## src/rtl/instruction_fetch_unit.sv

```systemverilog
// Fetch stage: issues instruction memory reads, absorbs the 1-cycle read latency,
// buffers words in a prefetch queue and supports redirect/flush. HALT detection: IFU_HALT_DETECT_EN.
module instruction_fetch_unit #(
    parameter int word_size   = 32,
    parameter int addr_width  = 6,
    parameter int queue_depth = 4,
    parameter int reset_pc    = 0
) (
    input  logic                          clk,
    input  logic                          rst,
    output logic [addr_width-1:0]         imem_addr,
    output logic                          imem_en,
    input  logic [word_size-1:0]          imem_rdata,
    output logic                          inst_valid,
    output logic [word_size-1:0]          inst_data,
    output logic [addr_width-1:0]         inst_pc,
    input  logic                          inst_ready,
    input  logic                          redirect_valid,
    input  logic [addr_width-1:0]         redirect_pc,
    output logic [$clog2(queue_depth):0]  q_count,
    output logic                          halted
);

    localparam int ptr_w = $clog2(queue_depth);
    localparam int cnt_w = ptr_w + 1;
    localparam logic [addr_width-1:0] reset_addr = addr_width'(reset_pc);
    localparam logic [cnt_w-1:0]      full_count = cnt_w'(queue_depth);

    logic [addr_width-1:0] fetch_pc;
    logic [addr_width-1:0] inflight_pc;
    logic                  inflight;
    logic                  halted_q;
    logic [ptr_w-1:0]      rd_ptr;
    logic [ptr_w-1:0]      wr_ptr;
    logic [cnt_w-1:0]      count;
    logic [cnt_w-1:0]      occupancy;
    logic                  push;
    logic                  pop;
    logic                  halt_word;

    logic [word_size-1:0]  q_data [queue_depth];
    logic [addr_width-1:0] q_pc   [queue_depth];

`ifdef IFU_HALT_DETECT_EN
    assign halt_word = (imem_rdata[word_size-1 -: 5] == 5'h1f);
`else
    assign halt_word = 1'b0;
`endif

    // Slots already promised to an in-flight read count as occupied, so a push never
    // finds the queue full.
    assign occupancy = count + cnt_w'(inflight);
    assign imem_en   = rst && !redirect_valid && !halted_q && (occupancy < full_count);
    assign imem_addr = fetch_pc;

    // Decode handshake: the head transfers on a cycle where inst_valid && inst_ready are
    // both high; while inst_valid && !inst_ready the head word and pc stay unchanged.
    // A redirect in the same cycle overrides both the pop and any arriving response.
    assign push = inflight && !redirect_valid && !halted_q;
    assign pop  = inst_valid && inst_ready && !redirect_valid;

    assign inst_valid = (count != '0);
    assign inst_data  = inst_valid ? q_data[rd_ptr] : '0;
    assign inst_pc    = inst_valid ? q_pc[rd_ptr] : '0;
    assign q_count    = count;
    assign halted     = halted_q;

    always_ff @(posedge clk or negedge rst) begin
        if (!rst) begin
            fetch_pc    <= reset_addr;
            inflight_pc <= '0;
            inflight    <= 1'b0;
            halted_q    <= 1'b0;
            rd_ptr      <= '0;
            wr_ptr      <= '0;
            count       <= '0;
        end else if (redirect_valid) begin
            fetch_pc <= redirect_pc;
            inflight <= 1'b0;
            halted_q <= 1'b0;
            rd_ptr   <= '0;
            wr_ptr   <= '0;
            count    <= '0;
        end else begin
            inflight <= imem_en;
            if (imem_en) begin
                fetch_pc    <= fetch_pc + addr_width'(1);
                inflight_pc <= fetch_pc;
            end
            if (push) begin
                wr_ptr <= wr_ptr + ptr_w'(1);
                if (halt_word) halted_q <= 1'b1;
            end
            if (pop) rd_ptr <= rd_ptr + ptr_w'(1);
            count <= count + cnt_w'(push) - cnt_w'(pop);
        end
    end

    // Payload storage needs no reset: entries are only visible once counted.
    always_ff @(posedge clk) begin
        if (push) begin
            q_data[wr_ptr] <= imem_rdata;
            q_pc[wr_ptr]   <= inflight_pc;
        end
    end

endmodule

```

## config.mk

```make
export PLATFORM = ihp-sg13g2
export DESIGN_NAME = instruction_fetch_unit
export DESIGN_NICKNAME = d
export VERILOG_FILES = /design/src/rtl/instruction_fetch_unit.sv
export SDC_FILE = /design/constraint.sdc
export NUM_CORES = 1
export LEC_CHECK = 0
export ABC_AREA = 1
export BUFFER_PORTS_ARGS = -buffer_cell sg13g2_buf_4
export CAP_MARGIN = 5
export CORE_ASPECT_RATIO = 0.7
export CORE_MARGIN = 24
export CORE_UTILIZATION = 48
export CTS_BUF_LIST = sg13g2_buf_4 sg13g2_buf_8
export DETAILED_ROUTE_END_ITERATION = 7
export PLACE_DENSITY = 0.72
export SLEW_MARGIN = 20
export SYNTH_ARGS = -nofsm -noshare
export SYNTH_HDL_FRONTEND = slang
export SYNTH_SLANG_ARGS = --single-unit
```

## constraint.sdc

```tcl
create_clock -name clk -period 1.15 [get_ports clk]
set_clock_uncertainty 0.2 [all_clocks]
set_input_delay 0.23 -clock clk [delete_from_list [all_inputs] [get_ports clk]]
set_output_delay 0.23 -clock clk [all_outputs]
set_load 0.02 [all_outputs]
```

**Yosys cells after proc, flatten, opt, wreduce, memory -nomap -nowiden**

Memories as Yosys holds them, arrays and structs flattened.
Cells that the tools add are included.
Widths: inputs -> output; s select.

- Memories kept: 2
- Input port bits: 42
- Memory bits (read-only): 0
- Latch bits: 0
- Bits in writable memories: 152
- Bits in registers: 21
- Output and inout bits: 50
- Word-level logic and storage cells: 44

- Reduce and logical (&&, ||, !) cells: 14
- Eq/ne operators: 0
- Shifts and indexed selects: 0
- Bitwise operators: 1
- Multiplexer cells: 13
- Multiply operators: 0
- Divide/modulo/power cells: 0
- Order comparisons: 1
- Add/subtract/negate cells: 6

Memories:

| name | words | width | rd ports | clocked after memory_dff | write ports | line | text |
|---|---|---|---|---|---|---|---|
| q_data | 4 | 32 | 1 | 0 | 1 | 41 | `logic [word_size-1:0] q_data [queue_depth];` |
| q_pc | 4 | 6 | 1 | 0 | 1 | 42 | `logic [addr_width-1:0] q_pc [queue_depth];` |

Operators with widths:

| kind | count |
|---|---|
| $mux 32 | 1 |
| $mux 6 | 3 |
| $mux 2 | 4 |
| $logic_and 1x1->1 | 7 |
| $add 3x1->3 | 2 |
| $add 6x1->6 const B | 1 |
| $reduce_bool 2->1 | 3 |
| $add 2x1->2 const B | 2 |
| $mux 1 | 4 |
| $lt 3x3->1 const B | 1 |
| $mux 3 | 1 |
| $reduce_bool 3->1 | 1 |
| $sub 3x1->3 | 1 |
| $logic_not 1->1 | 2 |
| $reduce_and 2->1 | 1 |
| $not 1->1 | 1 |

**Depth between registers and ports, before layout**

Gate-level depths: netlist of the first run.

- Depth after elaboration: 6
- Depth in mapped cells: 10
- Mapped depth without buffers: 10

**Least setup slack after synthesis of the first run**

Ideal clock, no wire load.

- Path kind: register to output
- Start: register count[0] (netlist: q_count[0])
- End: output inst_data[16]
- Arrival: 0.872 ns
- Path buffers: 2
- Cell stages (with the launch flop): 7
- Path slack: -0.152 ns
- Cell sequence: dfrbpq_1 > nor2_2 > nand2_2 > inv_1 > buf_1 > buf_2 > a21oi_1

- Word-level cells in the longest chain between the ends: 2

RTL lines:

| element | line | text |
|---|---|---|
| start: declaration | 35 | `logic [cnt_w-1:0] count;` |
| start signal: assignment | 95 | `count <= count + cnt_w'(push) - cnt_w'(pop);` |
| $reduce_bool 3->1 | 62 | `assign inst_valid = (count != '0);` |
| via inst_valid | 14 | `output logic inst_valid,` |
| $mux 32 | 63 | `assign inst_data = inst_valid ? q_data[rd_ptr] : '0;` |
| end: declaration | 15 | `output logic [word_size-1:0] inst_data,` |

The timed path passes the listed nets, and every way through them passes these cells.

**Worst setup path after layout of the first run**

- Start: register rd_ptr[0]
- End: output inst_data[26]

- Word-level cells in the longest chain between the ends: 2

RTL lines:

| element | line | text |
|---|---|---|
| start: declaration | 33 | `logic [ptr_w-1:0] rd_ptr;` |
| start signal: assignment | 94 | `if (pop) rd_ptr <= rd_ptr + ptr_w'(1);` |
| $mem_v2 4x32 | - |  |
| $mux 32 | 63 |  |

Every way passes these cells.

==> results of run 1 <==
==> routing by layer <==
metal	global-route usage, %	share of wire, %	vias to the layer above
Metal5	0	0.041	-
Metal4	0	1.9	2
Metal3	13.4	42	139
Metal2	19.5	56	3500
Metal1	-	-	4016
==> metrics by stage <==
step                      setup TNS [ns]  cells  util, %  cell area (um2)  setup slack (ns)
after global placement            -14.12   1270     62.0            18800            -0.132
final                             -29.37   1414     78.9            23900            -0.449
after CTS                         -17.56   1393     71.3            21600            -0.441
after floorplan                   -0.216   1103        -            16400           -0.0204
after detailed placement          -19.35   1270     62.0            18800            -0.198
after global routing              -43.83   1414     78.9            23900            -0.543
==> layout by cell type (no fill, tap or decap), types with 40 or more instances in the layout <==
cell / instances
o21ai_1: 201
inv_1: 95
nand2b_1: 77
dlygate4sd3_1: 40
tiehi: 152
nand2_2: 42
buf_1: 47
buf_4: 59
dfrbpq_1: 166
buf_8: 132
a21oi_2: 56
nand2_1: 141
buf_16: 61
nand3_1: 51
==> worst max-delay path by stage <==
stage | from | endpoint | slack, ns | cells past startpoint
global placement | redirect_valid | q_data[1][22] | -0.13 | 6
global route | rd_ptr[0] | inst_data[26] | -0.54 | 6
detailed placement | redirect_valid | q_data[2][22] | -0.20 | 6
CTS | rd_ptr[0] | inst_data[3] | -0.44 | 7
finish | rd_ptr[0] | inst_data[26] | -0.45 | 6
floorplan | rd_ptr[0] | inst_data[11] | -0.02 | 6
==> state kept, by name (all words and copies together) (netlist names) <==
| register | flops |
|---|---|
| inflight | 1 |
| rd_ptr | 2 |
| wr_ptr | 2 |
| q_data | 128 |
| q_count | 3 |
| imem_addr | 6 |
| q_pc | 24 |
| inflight_pc | 6 |
==> worst max-delay path: stages, from the launching register on <==
cell and delay (ns):
dfrbpq_2 0.22, buf_8 0.10, buf_16 0.08, nand2b_1 0.05, nand3_1 0.15, a21oi_2 0.14, buf_8 0.11
==> power by group through the flow <==
stage / clock (mW) / combinational (mW) / sequential, mW
after floorplan: 0 / 1.73 / 9.62
after global placement: 0 / 2.93 / 9.67
after detailed placement: 0 / 2.99 / 9.70
after CTS: 5.00 / 3.54 / 9.64
after global routing: 5.29 / 4.34 / 9.75
final: 4.97 / 4.00 / 9.68
==> area by class of cell <==
cell class | instances | share of cell area, %
clock inverters | 12 | 0.273
inverters | 95 | 2.37
flip-flops and latches | 172 | 35.3
multi-input cells | 616 | 24.1
tie cells | 153 | 4.64
clock buffers | 49 | 4.83
repair buffers | 317 | 28.5
==> what timing repair did <==
action,in CTS,in global routing
pin swaps,37,64
setup buffers,26,33
endpoints found under the setup margin,151,194
hold buffers,38,2
gates resized for setup,103,213
endpoints found under the hold margin,134,2
==> kinds of logic after synthesis <==
family | after synthesis | share of synthesized area, %
DFF | 172 | 56.0
AOI/OAI and AO/OA | 286 | 17.3
xor gates and xnor gates | 4 | 0.386
and+or+nand+nor | 326 | 17.8
buffers and inverters | 162 | 8.44
other | 2 | 0.0965
==> impl_metrics.xml, run 1 <==
<?xml version="1.0" encoding="UTF-8"?>
<metrics>
  <group name="outcome">
    <metric name="run_status" unit="">finished, violations left</metric>
    <metric name="violations_in_the_final_reports" unit="">fanout limit, setup timing</metric>
  </group>
  <group name="cts">
    <metric name="insertion_delay" unit="ns">0.31</metric>
    <metric name="clock_path_buffers" unit="">3</metric>
    <metric name="ctsRootBufferMaster" unit="">buf_8</metric>
    <metric name="clk_pin_slew" unit="ns">0.03</metric>
    <metric name="cts.sinks" unit="">172</metric>
    <metric name="cts_tree" unit="">built</metric>
    <metric name="number_of_buffers_inserted_during_clock_tree_synthesis" unit="">49</metric>
    <metric name="cts_max_level" unit="">5</metric>
  </group>
  <group name="floorplanning">
    <metric name="pin_count" unit="">92</metric>
    <metric name="die_area" unit="um2">50900</metric>
    <metric name="initial_utilization" unit="%">49.6</metric>
    <metric name="rows" unit="">38</metric>
    <metric name="core" unit="um2">30300</metric>
    <metric name="nWellTaps" unit="">0</metric>
    <metric name="die_width" unit="um">260</metric>
    <metric name="die-height" unit="um">196</metric>
  </group>
  <group name="power">
    <metric name="power.share.combinational" unit="%">21.5</metric>
    <metric name="swShare" unit="%">21.4</metric>
    <metric name="netSwitchingPower" unit="mW">3.98</metric>
    <metric name="cell_internal_pwr" unit="mW">14.7</metric>
    <metric name="powerDensity" unit="nW/um2">780</metric>
    <metric name="pwr-share-seq" unit="%">51.9</metric>
    <metric name="vdd_ir_drop_max" unit="mV">32.8</metric>
    <metric name="power.clock.fraction" unit="%">26.6</metric>
    <metric name="totalPowerFinal" unit="mW">18.7</metric>
    <metric name="leakage" unit="nW">670</metric>
  </group>
  <group name="drt">
    <metric name="wl_metal2" unit="mm">19.1</metric>
    <metric name="drt-vias-per-instance" unit="">5.42</metric>
    <metric name="antenna_violating_nets_post_route" unit="">0</metric>
    <metric name="drc" unit="">0</metric>
    <metric name="dr.pass1.iters" unit="">4</metric>
    <metric name="dr_total_vias" unit="">7657</metric>
    <metric name="detail_route.wirelength" unit="mm">34.1</metric>
    <metric name="detailroute.wirelength.metal4" unit="um">636</metric>
    <metric name="drt-wirelength-per-cell" unit="um">24.1</metric>
    <metric name="metal3_wirelength" unit="mm">14.4</metric>
    <metric name="drt_iter0_drc" unit="">440</metric>
  </group>
  <group name="timing">
    <metric name="hold-worst-slack" unit="ns">0.0398</metric>
    <metric name="report.final.slew_viol_count" unit="">0</metric>
    <metric name="timing_worst_slew_pin_value" unit="ns">0.280</metric>
    <metric name="post-route-period-util" unit="%">139</metric>
    <metric name="min_period" unit="ns">1.60</metric>
    <metric name="fmax" unit="MHz">626</metric>
    <metric name="grt_setup_unrepaired" unit="">true</metric>
    <metric name="postLayoutSetupSlackWorst" unit="ns">-0.449</metric>
    <metric name="drv_fanout" unit="">1</metric>
    <metric name="timing.max_slew.rel_slack" unit="%">88.8</metric>
    <metric name="setup_viol" unit="">208</metric>
    <metric name="finalHoldViolations" unit="">0</metric>
  </group>
  <group name="cells_and_area">
    <metric name="register_cell_area_after_layout" unit="um2">8440</metric>
    <metric name="filler_cell_count" unit="">1125</metric>
    <metric name="antenna_cells" unit="">0</metric>
    <metric name="multiInputGateArea" unit="um2">5770</metric>
    <metric name="area_delta_synth_final" unit="%">59.1</metric>
    <metric name="final_layout_size_suffix_gt1_share" unit="%">28.6</metric>
    <metric name="total_number_of_nets_in_the_final_design" unit="">1446</metric>
  </group>
  <group name="logic_synthesis">
    <metric name="postSynthCellCount" unit="">952</metric>
    <metric name="ys.warnings.count" unit="">1</metric>
    <metric name="proportion_of_netlist_area_held_by_the_largest_area_contributor" unit="%">56.0</metric>
    <metric name="sequential_to_total_area_share_from_yosys_stat" unit="%">56.0</metric>
    <metric name="synth_largest_area_cell" unit="">dfrbpq_1</metric>
    <metric name="top_cells_by_area_in_the_synthesized_netlist" unit="">dfrbpq_1 (56%), o21ai_1 (12%), nand2_1 (8.5%)</metric>
    <metric name="avgSynthCellArea" unit="um2">15.8</metric>
    <metric name="synthFlopType" unit="">dfrbpq_1</metric>
    <metric name="cell_with_the_most_instances_after_synthesis" unit="">o21ai_1</metric>
    <metric name="post_synth_num_cell_types" unit="">25</metric>
    <metric name="number_of_synthesized_register_bits" unit="">172</metric>
    <metric name="netlist_area" unit="um2">15000</metric>
    <metric name="synth_commonest_cells" unit="">o21ai_1 (201), nand2_1 (176), dfrbpq_1 (172)</metric>
  </group>
  <group name="grt">
    <metric name="grt_pass1_wl" unit="mm">49.3</metric>
    <metric name="grt_pass1_vias" unit="">7797</metric>
    <metric name="globalRoute.totalOverflow" unit="">0</metric>
    <metric name="grt_util_all_layers" unit="%">8.08</metric>
    <metric name="number_of_antenna_violations_at_the_first_check_in_global_routing" unit="">0</metric>
    <metric name="pin_count_of_the_biggest_net_entering_global_routing" unit="">17</metric>
  </group>
  <group name="min_path">
    <metric name="hold_path_end" unit="">rd_ptr[0]</metric>
    <metric name="hold_path.startpoint" unit="">redirect_valid</metric>
    <metric name="hp-class" unit="">in2reg</metric>
    <metric name="whs_path_depth" unit="">4</metric>
  </group>
  <group name="critical_path">
    <metric name="start_kind" unit="">flip-flop</metric>
    <metric name="r2r_end" unit="">q_count[2]</metric>
    <metric name="wp_data_required" unit="ns">0.72</metric>
    <metric name="worst-r2r-setup-slack" unit="ns">-0.24</metric>
    <metric name="worstSetupEndpointType" unit="">output port</metric>
    <metric name="startpoint_of_the_worst_register_to_register_path" unit="">q_count[0]</metric>
    <metric name="crit_path_max_fanout" unit="">7</metric>
    <metric name="start_to_end_type_of_the_worst_setup_path" unit="">reg2out</metric>
    <metric name="reg2regPathDepth" unit="">11</metric>
    <metric name="cp_data_arrival_time" unit="ns">1.17</metric>
  </group>
  <group name="placement">
    <metric name="buffer_ports.inserted" unit="">90</metric>
    <metric name="dp_hpwl" unit="mm">22.2</metric>
    <metric name="gp_congestion" unit="">0.489</metric>
  </group>
  <group name="flow_run">
    <metric name="cap_violations" unit="">0</metric>
  </group>
</metrics>
(Power assumes the default switching activity.)
==> inputs of run 2 (changes only) <==
- ABC_AREA: 1 -> unset
==> impl_metrics.xml, run 2 <==
<?xml version="1.0" encoding="UTF-8"?>
<metrics>
  <group name="outcome">
    <metric name="run_status" unit="">finished, violations left</metric>
    <metric name="violations_in_the_final_reports" unit="">fanout limit, setup timing</metric>
  </group>
  <group name="drt">
    <metric name="detail_route.wirelength" unit="mm">28.4</metric>
    <metric name="antenna_violating_nets_post_route" unit="">0</metric>
    <metric name="dr.pass1.iters" unit="">4</metric>
    <metric name="drt-vias-per-instance" unit="">5.59</metric>
    <metric name="drc" unit="">0</metric>
    <metric name="drt_iter0_drc" unit="">255</metric>
    <metric name="drt-wirelength-per-cell" unit="um">30.3</metric>
    <metric name="dr_total_vias" unit="">5231</metric>
  </group>
  <group name="critical_path">
    <metric name="wp_data_required" unit="ns">0.72</metric>
    <metric name="worstSetupEndpointType" unit="">output port</metric>
    <metric name="start_kind" unit="">flip-flop</metric>
    <metric name="start_to_end_type_of_the_worst_setup_path" unit="">reg2out</metric>
    <metric name="cp_data_arrival_time" unit="ns">1.13</metric>
    <metric name="crit_path_max_fanout" unit="">6</metric>
  </group>
  <group name="timing">
    <metric name="final.setup.tns" unit="ns">-41.70</metric>
    <metric name="report.final.slew_viol_count" unit="">0</metric>
    <metric name="timing_worst_slew_pin_value" unit="ns">0.269</metric>
    <metric name="fmax" unit="MHz">640</metric>
    <metric name="grt_setup_unrepaired" unit="">true</metric>
    <metric name="timing.max_slew.rel_slack" unit="%">89.3</metric>
    <metric name="min_period" unit="ns">1.56</metric>
    <metric name="finalHoldViolations" unit="">0</metric>
    <metric name="drv_fanout" unit="">1</metric>
    <metric name="postLayoutSetupSlackWorst" unit="ns">-0.412</metric>
    <metric name="setup_viol" unit="">208</metric>
    <metric name="post-route-period-util" unit="%">136</metric>
  </group>
  <group name="placement">
    <metric name="dp_hpwl" unit="mm">20.3</metric>
    <metric name="post_dp_cell_area" unit="um2">17800</metric>
    <metric name="dpl_worst_slack" unit="ns">-0.175</metric>
    <metric name="buffer_ports.inserted" unit="">90</metric>
    <metric name="gp_congestion" unit="">0.511</metric>
  </group>
  <group name="power">
    <metric name="vdd_ir_drop_max" unit="mV">6.73</metric>
    <metric name="netSwitchingPower" unit="mW">3.25</metric>
    <metric name="swShare" unit="%">18.1</metric>
    <metric name="powerDensity" unit="nW/um2">855</metric>
    <metric name="cell_internal_pwr" unit="mW">14.7</metric>
    <metric name="pwr-share-seq" unit="%">55.7</metric>
    <metric name="power.clock.fraction" unit="%">27.5</metric>
    <metric name="leakage" unit="nW">748</metric>
    <metric name="totalPowerFinal" unit="mW">17.9</metric>
    <metric name="power.share.combinational" unit="%">16.8</metric>
  </group>
  <group name="logic_synthesis">
    <metric name="synth_xor_area_share" unit="%">0.798</metric>
    <metric name="synth_commonest_cells" unit="">dfrbpq_1 (172), mux2_1 (158), and2_1 (38), mux4_1 (38), buf_2 (15)</metric>
    <metric name="synth-compound-area-share" unit="%">0.810</metric>
    <metric name="cell_with_the_most_instances_after_synthesis" unit="">dfrbpq_1</metric>
    <metric name="top_cells_by_area_in_the_synthesized_netlist" unit="">dfrbpq_1 (58%), mux2_1 (20%), mux4_1 (10%)</metric>
    <metric name="main_combinational_cell_family_by_area_after_synthesis" unit="">multiplexers</metric>
    <metric name="synth_largest_area_cell" unit="">dfrbpq_1</metric>
    <metric name="ys.warnings.count" unit="">1</metric>
    <metric name="number_of_synthesized_register_bits" unit="">172</metric>
    <metric name="post_synth_num_cell_types" unit="">34</metric>
    <metric name="netlist_area" unit="um2">14500</metric>
    <metric name="avgSynthCellArea" unit="um2">27.3</metric>
    <metric name="synth-simple-area-share" unit="%">6.15</metric>
    <metric name="sequential_to_total_area_share_from_yosys_stat" unit="%">57.9</metric>
    <metric name="proportion_of_netlist_area_held_by_the_largest_area_contributor" unit="%">57.9</metric>
    <metric name="portion_of_netlist_area_occupied_by_mux_cells" unit="%">29.8</metric>
    <metric name="synthFlopType" unit="">dfrbpq_1</metric>
    <metric name="postSynthCellCount" unit="">533</metric>
  </group>
  <group name="cells_and_area">
    <metric name="layout_commonest_cell" unit="">dfrbpq_1</metric>
    <metric name="filler_cell_count" unit="">1087</metric>
    <metric name="antenna_cells" unit="">0</metric>
    <metric name="area_delta_synth_final" unit="%">44.1</metric>
    <metric name="final_cell_mix" unit="">dfrbpq_1 (163), mux2_1 (158), tiehi (152), buf_8 (95), buf_4 (76)</metric>
    <metric name="multiInputGateArea" unit="um2">5520</metric>
    <metric name="final_layout_size_suffix_gt1_share" unit="%">27.3</metric>
    <metric name="total_number_of_nets_in_the_final_design" unit="">967</metric>
    <metric name="flip_flop_count_of_the_largest_register_all_copies_and_words_added" unit="">128</metric>
    <metric name="design_area" unit="um2">21000</metric>
    <metric name="top_register" unit="">q_data</metric>
    <metric name="leading_registers_by_flop_count" unit="">q_data x128, q_pc x24</metric>
    <metric name="register_cell_area_after_layout" unit="um2">8440</metric>
  </group>
  <group name="cts">
    <metric name="insertion_delay" unit="ns">0.30</metric>
    <metric name="cts_tree" unit="">built</metric>
    <metric name="clk_pin_slew" unit="ns">0.03</metric>
    <metric name="cts.sinks" unit="">172</metric>
    <metric name="number_of_buffers_inserted_during_clock_tree_synthesis" unit="">49</metric>
    <metric name="ctsRootBufferMaster" unit="">buf_8</metric>
    <metric name="clock_path_buffers" unit="">3</metric>
    <metric name="cts_max_level" unit="">5</metric>
  </group>
  <group name="grt">
    <metric name="grt_pass1_wl" unit="mm">43.2</metric>
    <metric name="pin_count_of_the_biggest_net_entering_global_routing" unit="">17</metric>
    <metric name="globalRoute.totalOverflow" unit="">0</metric>
    <metric name="number_of_antenna_violations_at_the_first_check_in_global_routing" unit="">0</metric>
    <metric name="grt_pass1_vias" unit="">5940</metric>
    <metric name="grt_util_all_layers" unit="%">7.60</metric>
  </group>
  <group name="floorplanning">
    <metric name="initial_utilization" unit="%">50.0</metric>
    <metric name="rows" unit="">37</metric>
    <metric name="pin_count" unit="">92</metric>
    <metric name="nWellTaps" unit="">0</metric>
    <metric name="core" unit="um2">29100</metric>
    <metric name="die_area" unit="um2">49600</metric>
    <metric name="die-height" unit="um">194</metric>
    <metric name="die_width" unit="um">256</metric>
  </group>
  <group name="min_path">
    <metric name="hp-class" unit="">in2reg</metric>
  </group>
  <group name="flow_run">
    <metric name="cap_violations" unit="">0</metric>
  </group>
</metrics>
[run 2: final timing paths]
kind | start | to | slack, ns | cells past startpoint
setup / recovery | rd_ptr[0] | inst_pc[4] | -0.41 | 5
hold / removal | rst | imem_addr[1] | 0.03 | 4
setup reg to reg | inflight | q_data[1][18] | -0.24 | 8
hold reg to reg | q_data[3][11] | q_data[3][11] | 0.12 | 1
max in group asynchronous | rst | inflight_pc[5] | 0.40 | 3
min in group asynchronous | rst | q_count[2] | 0.11 | 2
[run 2: cells by family after synthesis]
family,Yosys count
muxes,197
DFF,172
and+or+nand+nor,95
buffers and inverters,47
AOI/OAI and AO/OA,12
xor gates and xnor gates,8
other,2
[run 2: metal layers]
metal   wire length [um]  global-route usage [%]  share of wire [%]  vias to the layer above
Metal5                 0                       0                  0                        -
Metal4               244                  0.0537               0.86                        0
Metal3             11900                    11.8                 42                       38
Metal2             16200                    19.5                 57                     2427
Metal1                 -                       -                  -                     2766
[run 2: timing repair]
| action | CTS | global route |
|---|---|---|
| hold buffers | 40 | 0 |
| endpoints found under the hold margin | 138 | 0 |
| pin swaps | 51 | 16 |
| setup endpoints to repair | 205 | 213 |
| gates resized for setup | 66 | 44 |
| setup buffers | 24 | 11 |
[run 2: area by class of cell]
type                            instances  area share (%)
Clock buffer                           49            5.52
Clock inverter                         12           0.312
Inverter                                4           0.130
Multi-Input combinational cell        312            26.3
Sequential cell                       172            40.3
Tie cell                              153            5.30
Timing Repair Buffer                  233            22.1
[run 2: critical path: stages (launching register included)]
cell and delay [ns]:
dfrbpq_2 0.21, buf_8 0.10, buf_16 0.08, mux4_1 0.21, and2_1 0.11, buf_4 0.11
[run 2: through the flow]
stage | hold WS, ns | utilization, % | instances
2_1_floorplan | 0.0985 | - | 684
5_1_grt | 0.0312 | 72.1 | 935
3_5_place_dp | 0.109 | 61.2 | 812
6_report | 0.0299 | 72.1 | 935
4_1_cts | 0.00825 | 70.8 | 930
3_3_place_gp | 0.108 | 61.2 | 812
[run 2: power by group through the flow]
stage / combinational, mW / clock [mW] / sequential (mW)
3_3_place_gp: 2.54 / 0 / 9.97
2_1_floorplan: 1.75 / 0 / 9.87
5_1_grt: 3.22 / 5.26 / 10.1
6_report: 3.01 / 4.93 / 9.97
4_1_cts: 2.91 / 4.98 / 9.97
3_5_place_dp: 2.60 / 0 / 10.0
